$ cat src/rtl/aes_round_sched.sv
// Round scheduler for an iterative AES-128 encryptor: sequences a shared external
// round datapath and key-expansion step through INIT, ten rounds and a hold state.
//
// state   | meaning
// --------+----------------------------------------------------------
// S_IDLE  | waiting for in_valid; in_ready high
// S_INIT  | initial AddRoundKey, first key-expansion step
// S_ROUND | rounds 1..NROUNDS; last one skips MixColumns
// S_DONE  | ciphertext held on out_data until out_ready
module aes_round_sched #(
  parameter int NROUNDS = 10
) (
  input  logic         clk,
  input  logic         rst,
  input  logic         in_valid,
  output logic         in_ready,
  input  logic [127:0] in_data,
  input  logic [127:0] in_key,
  output logic [127:0] dp_state,
  output logic [127:0] dp_key,
  output logic [1:0]   dp_mode,
  input  logic [127:0] dp_result,
  output logic [7:0]   kx_rcon,
  input  logic [127:0] kx_next,
  output logic         out_valid,
  input  logic         out_ready,
  output logic [127:0] out_data,
  output logic [3:0]   round,
  output logic         busy
);

  typedef enum logic [1:0] {
    S_IDLE  = 2'd0,
    S_INIT  = 2'd1,
    S_ROUND = 2'd2,
    S_DONE  = 2'd3
  } state_t;

  localparam logic [1:0] MODE_ARK   = 2'b00;
  localparam logic [1:0] MODE_FULL  = 2'b01;
  localparam logic [1:0] MODE_FINAL = 2'b10;
  localparam logic [3:0] LAST_ROUND = 4'(NROUNDS);

  state_t       state, state_nxt;
  logic [127:0] st_reg, st_nxt;
  logic [127:0] key_reg, key_nxt;
  logic [7:0]   rcon, rcon_nxt;
  logic [3:0]   round_reg, round_nxt;

  function automatic logic [7:0] xtime(input logic [7:0] r);
    return {r[6:0], 1'b0} ^ (r[7] ? 8'h1b : 8'h00);
  endfunction

  always_ff @(posedge clk) begin
    if (!rst) begin
      state     <= S_IDLE;
      st_reg    <= '0;
      key_reg   <= '0;
      rcon      <= 8'h01;
      round_reg <= '0;
    end else begin
      state     <= state_nxt;
      st_reg    <= st_nxt;
      key_reg   <= key_nxt;
      rcon      <= rcon_nxt;
      round_reg <= round_nxt;
    end
  end

  always_comb begin
    state_nxt = state;
    st_nxt    = st_reg;
    key_nxt   = key_reg;
    rcon_nxt  = rcon;
    round_nxt = round_reg;
    dp_mode   = MODE_ARK;
    in_ready  = 1'b0;
    out_valid = 1'b0;
    busy      = 1'b0;
    case (state)
      S_IDLE: begin
        in_ready = 1'b1;
        if (in_valid) begin
          st_nxt    = in_data;
          key_nxt   = in_key;
          rcon_nxt  = 8'h01;
          round_nxt = '0;
          state_nxt = S_INIT;
        end
      end
      S_INIT: begin
        busy      = 1'b1;
        st_nxt    = dp_result;
        key_nxt   = kx_next;
        rcon_nxt  = xtime(rcon);
        round_nxt = 4'd1;
        state_nxt = S_ROUND;
      end
      S_ROUND: begin
        busy = 1'b1;
        if (round_reg < LAST_ROUND) begin
          dp_mode   = MODE_FULL;
          st_nxt    = dp_result;
          key_nxt   = kx_next;
          rcon_nxt  = xtime(rcon);
          round_nxt = round_reg + 4'd1;
        end else begin
          // final round: key, rcon and round counter freeze for DONE
          dp_mode   = MODE_FINAL;
          st_nxt    = dp_result;
          state_nxt = S_DONE;
        end
      end
      S_DONE: begin
        out_valid = 1'b1;
        if (out_ready) state_nxt = S_IDLE;
      end
      default: state_nxt = S_IDLE;
    endcase
  end

  assign dp_state = st_reg;
  assign dp_key   = key_reg;
  assign kx_rcon  = rcon;
  assign out_data = st_reg;
  assign round    = round_reg;

endmodule

$ cat config.mk
export PLATFORM = asap7
export DESIGN_NAME = aes_round_sched
export DESIGN_NICKNAME = d
export VERILOG_FILES = /design/src/rtl/aes_round_sched.sv
export SDC_FILE = /design/constraint.sdc
export NUM_CORES = 1
export LEC_CHECK = 0
export BUFFER_PORTS_ARGS = -buffer_cell BUFx2_ASAP7_75t_R
export CAP_MARGIN = 10
export CORE_ASPECT_RATIO = 1.5
export CORE_MARGIN = 1
export CORE_UTILIZATION = 28
export CORNER = WC
export CTS_BUF_LIST = BUFx4_ASAP7_75t_R
export DETAILED_ROUTE_END_ITERATION = 10
export GPL_TIMING_DRIVEN = 0
export PLACE_DENSITY = 0.56
export SYNTH_ARGS = -nofsm -noshare
export SYNTH_HDL_FRONTEND = slang
export SYNTH_SLANG_ARGS = --single-unit
export TNS_END_PERCENT = 5
$ cat constraint.sdc
# times in ps, capacitances in fF
create_clock -name clk -period 710 [get_ports clk]
set_input_delay 35.5 -clock clk [delete_from_list [all_inputs] [get_ports clk]]
set_output_delay 35.5 -clock clk [all_outputs]
set_load 1 [all_outputs]
==> flow_metrics.py, run 1 <==
metrics = {
    "layout": {
        "drive_gt1_share_pct": 69.2,
        "multiInputGateArea_um2": 98.5,
        "nets": 4014,
        "fillers": 4474,
        "layout_commonest_cell": "BUFx2",
        "final_cell_mix": "BUFx2, INVx1, DFFHQNx1",
        "area_growth_syn_to_layout_pct": 49.8,
        "instances_no_fill": 3792,
        "n_antenna_cell": 0,
        "ff_latch_area_um2": 78.7,
    },
    "min_path": {
        "hold_depth": 5,
        "whs_endpoint": "dp_key[63]",
        "hp-start": "kx_next[63]",
        "holdCritPathClass": "input pin to flop",
    },
    "detailed_routing": {
        "wl_m4_mm": 1.64,
        "top_layer_used": "M6",
        "drc": 0,
        "viasPerCell": 6.51,
        "routedWlPerCell_um": 2.78,
        "wirelength_mm": 10.5,
        "vias": 24700,
        "first_pass_iters": 4,
        "antenna_left": 0,
        "drtIter0Drc": 559,
        "wl_m2_mm": 3.39,
        "dr_wl_m3_mm": 4.99,
    },
    "clock_network": {
        "tritoncts": "built",
        "clkLatencyLatePin_ps": 150,
        "cts_buffers": 49,
        "clk_pin_slew_worst_paths_ps": 28,
        "cts_root_buf": "BUFx4",
        "clock_path_buffers": 3,
        "cts_setup_buffers": 0,
        "cts_resized": 0,
        "cts.sinks": 270,
        "h-tree-depth": 2,
    },
    "worst_setup_path": {
        "end_kind": "output pin",
        "startpoint_type": "flop",
        "crit_family": "buffers and inverters",
        "worstPathMaxFanout": 10,
        "slowest_stage": "DFFHQNx1",
        "worstSetupPathType": "flop to output pin",
        "cpPeakStageDelay_ps": 91,
        "cp.arrival_ps": 604,
        "timing.rr.start": "state[1]",
        "rr_worst_depth": 8,
        "worstPathCellList": "BUFx3, NAND2x1, BUFx2, BUFx2, INVx1, BUFx2",
        "worstReg2RegEnd": "dp_state[113]",
        "critPathBufInv": 5,
        "reg2reg_setup_slack_ps": 131,
        "cpMostUsedCell": "BUFx2",
        "critPathRequiredTime_ps": 675,
    },
    "synthesis": {
        "yosys_warnings": 1,
        "ys_ff_latch": 270,
        "syn_inst": 2055,
        "synthAdderAreaFrac_pct": 0,
        "synth_comb_area_leader": "compound AO/OA/AOI/OAI gates",
        "yosys.area_share.simple_pct": 15.1,
        "syn_area_per_cell_um2": 0.114,
        "synth_area_um2": 235,
        "synth_cell_types": 29,
        "synthTopCellsByArea": "DFFHQNx1, BUFx2, OA211x2",
        "seq_area_frac_synth_pct": 33.5,
        "synth.top_cell.area_share_pct": 33.5,
        "synth_nets": 2571,
        "synth_top_area_cell": "DFFHQNx1",
        "synth_xor_area_share_pct": 0.279,
        "synth_compound_area_share_pct": 26.6,
    },
    "run_status": {
        "status": "finished, final reports clean",
    },
    "placement": {
        "place.gp.congestion": 0.669,
        "dp.cells": 3232,
        "port_buffers": 915,
        "hpwl_mm": 8.76,
    },
    "timing": {
        "finalSetupViolCount": 0,
        "fin_setup_tns_ps": 0,
        "slew_headroom_pct": 53.0,
        "final_max_slew_viol_count": 0,
        "final.period_utilization_pct": 90.1,
        "fmax_ghz": 1.56,
        "max_slew.worst_pin.slew_ps": 150,
        "hold_viol": 0,
        "finClkSkew_ps": 11.5,
        "rsz0062_at_grt": "false",
        "min_period_ps": 640,
    },
    "die": {
        "ios": 917,
        "core_area_um2": 835,
        "fp.dieW_um": 25.6,
        "dieHeight_um": 37.5,
        "rows": 131,
        "die_area_um2": 961,
        "initial_utilization_pct": 28.1,
    },
    "power": {
        "vdd_drop_max_mv": 0.933,
        "leakage_uw": 4.56,
        "share_comb_of_total_power_pct": 47.5,
        "p_seq_share_pct": 33.0,
        "pwr-share-clk_pct": 19.4,
        "p_per_area_nw_per_um2": 4010,
        "sw_frac_of_total_pct": 31.7,
        "p_switching_uw": 447,
        "p_int_uw": 960,
    },
    "flow_run": {
        "maxCapViolCount": 0,
    },
    "grt": {
        "gr-usage-all-layers_pct": 12.5,
        "grt_pass1_vias": 22500,
        "grt_max_degree": 13,
        "grt_first_pass_wirelength_mm": 14.3,
        "grt_overflow": 0,
    },
}
-- power groups by stage --
| stage | Clock, uW | Combinational [uW] | Sequential [uW] |
|---|---|---|---|
| detailed placement | 0 | 608 | 478 |
| global route | 296 | 701 | 469 |
| finish | 274 | 671 | 467 |
| floorplan | 0 | 405 | 475 |
| global placement | 0 | 609 | 477 |
| CTS | 281 | 664 | 466 |
-- routing by layer --
metal / global-route usage, % / vias to the layer above
M1: - / 9447
M2: 23.1 / 12800
M3: 26.4 / 2005
M4: 7.75 / 400
M5: 3.86 / 8
M6: 0 / 0
M7: 0 / -
-- cells by family after synthesis --
| group | Yosys count |
|---|---|
| AND/OR/NAND/NOR | 403 |
| AO/OA/AOI/OAI | 535 |
| buffers and inverters | 843 |
| flip-flops | 270 |
| XOR/XNOR | 4 |
-- layout make-up --
class | count | area share (%)
inverters | 276 | 3.44
well taps | 262 | 2.17
clock buffers | 69 | 2.00
clock inverters | 14 | 0.236
multi-input cells | 942 | 28.0
repair buffers | 1392 | 28.8
plain buffers | 567 | 12.9
flip-flops and latches | 270 | 22.4
-- Yosys cell counts --
cell,count
OR4x1,1
AO221x1,129
INVx3,1
OR2x2,1
XOR2x2,3
AND3x1,132
NAND2x2,1
OA21x2,3
OA31x2,1
DFFHQNx1,270
OR3x1,3
INVx1,274
AND4x1,1
BUFx3,128
XNOR2x1,1
AOI21x1,3
AO21x1,130
BUFx6f,1
AO32x1,7
OA211x2,260
NAND3x1,1
NAND2x1,131
OAI21x1,2
BUFx12f,11
INVx2,1
BUFx4f,1
BUFx2,426
AND2x2,131
AND5x1,1
-- worst max path at each step --
stage,end,slack [ps],cells past startpoint,start
final,in_ready,70,6,state[1]
after global routing,in_ready,19,6,state[1]
after CTS,in_ready,38,6,state[1]
after detailed placement,dp_state[119],145,7,state[1]
after global placement,dp_state[118],141,7,state[1]
after floorplan,dp_key[18],294,8,state[1]
-- metrics by stage --
step / hold WS, ps / setup WS [ps] / total power [uW] / instance area [um^2] / util [%]
CTS: 0.0194 / 37.6 / 1410 / 346 / 41.4
finish: 16.3 / 70.4 / 1410 / 352 / 42.1
global route: 0.151 / 18.6 / 1470 / 352 / 42.1
floorplan: 69.4 / 294 / 880 / 235 / -
detailed placement: 112 / 145 / 1090 / 309 / 37.0
global placement: 113 / 141 / 1090 / 309 / 37.0
-- tightest hold or removal path: cells and delay by family --
family | cells | cell delay, ps
AND/OR/NAND/NOR | 1 | 28
buffers and inverters | 2 | 46
AO/OA/AOI/OAI | 2 | 56
-- what timing repair did --
item	4_1_cts	5_1_grt
hold buffers	393	84
endpoints found under the hold margin	255	78
endpoints found under the setup margin	0	0
No activity file was read; power rests on OpenSTA's default activity.
==> run 2, diff against run 1 <==
PLACE_DENSITY = 0.58   (was 0.56)
clock period = 570 ps   (was 710 ps; I/O delays follow)
==> flow_metrics.py, run 2 (synthesis gave the netlist of run 1 again) <==
metrics = {
    "worst_setup_path": {
        "startpoint_type": "flop",
        "critPathRequiredTime_ps": 700,
        "cpMostUsedCell": "BUFx2",
        "cp.depth": 8,
        "timing.rr.start": "state[1]",
        "worstSetupStartpoint": "state[1]",
        "rr_worst_depth": 8,
        "cp.arrival_ps": 660,
        "crit_family": "buffers and inverters",
        "end_kind": "flop",
        "worstPathCellList": "BUFx3, NAND2x2, BUFx3, BUFx2, AO21x1, BUFx2, OA211x2, BUFx2",
        "critPathBufInv": 5,
        "cpPeakStageDelay_ps": 93,
        "worstSetupPathType": "flop to flop",
        "slowest_stage": "DFFHQNx1",
        "worstPathMaxFanout": 19,
    },
    "detailed_routing": {
        "routedWlPerCell_um": 2.62,
        "antenna_left": 0,
        "viasPerCell": 6.41,
        "vias": 25500,
        "first_pass_iters": 5,
        "wirelength_mm": 10.4,
        "drtIter0Drc": 554,
        "drc": 0,
    },
    "run_status": {
        "status": "finished, final reports clean",
    },
    "grt": {
        "grt_overflow": 0,
        "gr-usage-all-layers_pct": 12.5,
        "grt_first_pass_wirelength_mm": 14.4,
        "grt_pass1_vias": 23600,
        "grt_max_degree": 20,
    },
    "power": {
        "vdd_drop_max_mv": 1.26,
        "leakage_uw": 4.75,
        "p_per_area_nw_per_um2": 4920,
    },
    "placement": {
        "place.gp.congestion": 0.664,
        "hpwl_mm": 8.58,
        "port_buffers": 915,
        "dp_slack_ps": 33.2,
    },
    "timing": {
        "finClkSkew_ps": 13.0,
        "slew_headroom_pct": 50.8,
        "finalSetupViolCount": 0,
        "rsz0062_at_grt": "false",
        "hold_viol": 0,
        "fin_setup_tns_ps": 0,
        "final.period_utilization_pct": 93.0,
        "final_max_slew_viol_count": 0,
        "fmax_ghz": 1.89,
        "max_slew.worst_pin.slew_ps": 157,
        "min_period_ps": 530,
        "fin_ws_ps": 39.9,
    },
    "layout": {
        "nets": 4201,
        "utilization_pct": 43.8,
        "n_antenna_cell": 0,
        "layout_commonest_cell": "BUFx2",
        "ff_latch_area_um2": 78.7,
        "final_cell_mix": "BUFx2, INVx1, DFFHQNx1",
        "drive_gt1_share_pct": 70.8,
        "multiInputGateArea_um2": 98.6,
        "area_growth_syn_to_layout_pct": 55.7,
        "fillers": 4438,
    },
    "clock_network": {
        "clkLatencyLatePin_ps": 152,
        "cts_root_buf": "BUFx4",
        "cts_buffers": 48,
        "clock_path_buffers": 3,
        "cts.sinks": 270,
        "clk_pin_slew_worst_paths_ps": 32,
        "tritoncts": "built",
        "h-tree-depth": 2,
    },
    "min_path": {
        "holdCritPathClass": "input pin to flop",
        "hp-start": "dp_result[17]",
        "hold_depth": 5,
    },
    "die": {
        "initial_utilization_pct": 28.1,
        "die_area_um2": 961,
        "ios": 917,
        "rows": 131,
        "dieHeight_um": 37.5,
        "core_area_um2": 835,
        "fp.dieW_um": 25.6,
    },
    "flow_run": {
        "maxCapViolCount": 0,
    },
}
## run 2: area by class of cell
class	instances	share of cell area, %
Clock inverter	20	0.335
Timing Repair Buffer	1581	31.5
Inverter	276	3.31
Buffer	566	12.4
Sequential cell	270	21.5
Clock buffer	66	1.84
Multi-Input combinational cell	942	27.0
Tap cell	262	2.09
## run 2: per-layer routing
layer | track usage (%) | routed length, um
M7 | 0 | 0
M6 | 0 | 1
M5 | 3.74 | 482
M4 | 7.78 | 1720
M3 | 26.8 | 5020
M2 | 22.5 | 3200
## run 2: metrics by stage
stage	cell area, um^2	std cells	hold WS, ps	total power, uW
2_1_floorplan	235	2055	62.4	1100
3_3_place_gp	309	3232	106	1350
3_5_place_dp	309	3232	106	1350
4_1_cts	364	3959	0.0337	1800
5_1_grt	366	3983	0.276	1860
6_report	366	3983	17.9	1800
## run 2: tightest hold or removal path, cell delays in order
cell and delay [ps]:
BUFx2 20, BUFx2 25, AO21x1 29, OA211x2 38, BUFx2 25
## run 2: path summary, 6_finish.rpt
kind,slack [ps],end
worst max-delay path,40,dp_state[119]
worst min-delay path,18,dp_state[17]
worst max register to register,40,dp_state[119]
worst min register to register,115,kx_rcon[6]
## run 2: power by group
group	switching [uW]	internal [uW]
registers	33.0	548
logic	363	506
clock network	175	168
total	572	1220
## run 2: repair_timing
| item | CTS | global route |
|---|---|---|
| setup endpoints to repair | 1 | 0 |
| gates resized for setup | 2 | 0 |
| hold endpoints to repair | 257 | 17 |
| setup buffers | 0 | 0 |
| hold buffers | 642 | 24 |
==> run 3, diff against run 2 <==
REMOVE_ABC_BUFFERS = 1   (was default)
==> flow_metrics.py, run 3 (synthesis gave the netlist of run 1 again) <==
metrics = {
    "detailed_routing": {
        "first_pass_iters": 5,
        "antenna_left": 0,
        "top_layer_used": "M6",
        "wirelength_mm": 9.64,
        "wl_m2_mm": 2.81,
        "dr_wl_m3_mm": 4.39,
        "drtIter0Drc": 876,
        "routedWlPerCell_um": 2.46,
        "viasPerCell": 6.70,
        "drc": 0,
        "vias": 26200,
        "wl_m4_mm": 1.88,
    },
    "placement": {
        "port_buffers": 916,
        "hpwl_mm": 6.69,
        "place.gp.congestion": 0.620,
        "dp_slack_ps": -607,
        "dp.cells": 2756,
    },
    "timing": {
        "slew_headroom_pct": 40.9,
        "fin_ws_ps": -1.98,
        "final_max_slew_viol_count": 0,
        "fmax_ghz": 1.75,
        "finalSetupViolCount": 1,
        "min_period_ps": 572,
        "max_slew.worst_pin.slew_ps": 189,
        "finClkSkew_ps": 10.5,
        "holdWs_ps": 18.1,
        "final.period_utilization_pct": 100,
        "hold_viol": 0,
        "rsz0062_at_grt": "true",
    },
    "clock_network": {
        "clock_path_buffers": 3,
        "clk_pin_slew_worst_paths_ps": 29,
        "clkLatencyLatePin_ps": 149,
        "cts.sinks": 270,
        "cts_buffers": 47,
        "cts_root_buf": "BUFx4",
        "tritoncts": "built",
        "h-tree-depth": 2,
    },
    "layout": {
        "drive_gt1_share_pct": 70.3,
        "layout_commonest_cell": "BUFx2",
        "nets": 4139,
        "area_growth_syn_to_layout_pct": 56.5,
        "n_antenna_cell": 0,
        "final_cell_mix": "BUFx2, INVx1, DFFHQNx1",
        "instances_no_fill": 3912,
    },
    "power": {
        "vdd_drop_max_mv": 1.34,
        "leakage_uw": 4.72,
        "p_per_area_nw_per_um2": 4790,
    },
    "die": {
        "dieHeight_um": 37.5,
        "ios": 917,
        "fp.dieW_um": 25.6,
        "initial_utilization_pct": 28.1,
        "core_area_um2": 835,
        "die_area_um2": 961,
        "rows": 131,
    },
    "worst_setup_path": {
        "critPathRequiredTime_ps": 709,
        "critPathBufInv": 6,
        "end_kind": "flop",
        "cp.arrival_ps": 711,
        "startpoint_type": "flop",
        "worstPathCellList": "BUFx6f, XNOR2x1, INVx5, BUFx2, BUFx16f, AND2x2, AO221x1, BUFx2, OA211x2, BUFx2",
        "worstSetupPathType": "flop to flop",
        "crit_family": "buffers and inverters",
        "cpPeakStageDelay_ps": 119,
        "worstPathMaxFanout": 52,
        "slowest_stage": "DFFHQNx3",
        "cpMostUsedCell": "BUFx2",
    },
    "min_path": {
        "holdCritPathClass": "input pin to flop",
    },
    "flow_run": {
        "maxCapViolCount": 0,
    },
    "grt": {
        "grt_first_pass_wirelength_mm": 12.6,
        "gr-usage-all-layers_pct": 10.5,
        "grt_max_degree": 94,
        "grt_pass1_vias": 21700,
        "grt_overflow": 0,
    },
    "run_status": {
        "violations": "negative setup slack",
        "status": "complete, but fails checks",
    },
}
-- run 3: path summary, 6_finish.rpt --
check | start | to | slack (ps) | cells past startpoint
hold / removal | in_key[84] | dp_key[84] | 18 | 5
hold reg to reg | kx_rcon[5] | kx_rcon[6] | 97 | 2
setup / recovery | state[0] | dp_key[15] | -2 | 10
setup reg to reg | state[0] | dp_key[15] | -2 | 10
-- run 3: per-layer routing --
layer	vias to the layer above	track usage, %
M7	-	0
M3	2905	20.8
M1	9692	-
M5	8	3.65
M2	13200	19.5
M4	442	7.67
M6	0	0
-- run 3: tightest hold or removal path, cell delays in order --
cell     delay, ps
BUFx2           21
BUFx2           24
BUFx2           23
AO221x1         34
OA211x2         32
-- run 3: where the power goes --
| group | internal, uW | switching [uW] | leakage [uW] |
|---|---|---|---|
| clock network | 170 | 164 | 0.119 |
| logic | 488 | 353 | 3.83 |
| registers | 548 | 32.8 | 0.770 |
-- run 3: metrics by stage --
step / setup TNS, ps / area (um^2) / power, uW / util (%)
floorplan: -474766 / 189 / 1020 / -
global placement: -683312 / 264 / 1310 / 31.6
detailed placement: -35377 / 280 / 1230 / 33.5
CTS: -793 / 330 / 1660 / 39.5
global route: -28.9 / 368 / 1820 / 44.0
finish: -1.98 / 368 / 1760 / 44.0
-- run 3: repair_timing --
action / in CTS / in global routing
cloned: 4 / 4
hold buffers: 573 / 477
setup endpoints to repair: 161 / 78
setup buffers: 23 / 15
gates resized for setup: 12 / 30
endpoints found under the hold margin: 270 / 170
pin swaps: 3 / 5
-- run 3: final cells by class --
type / instances / area [um^2]
fill: 3662 / 467
timing repair buffer: 2085 / 163
clock inverter: 7 / 0.408
inverter: 276 / 12.2
sequential: 270 / 78.8
tap: 262 / 7.64
timing repair inverter: 1 / 0.0583
multi-input combinational: 942 / 98.6
clock buffer: 69 / 7.04
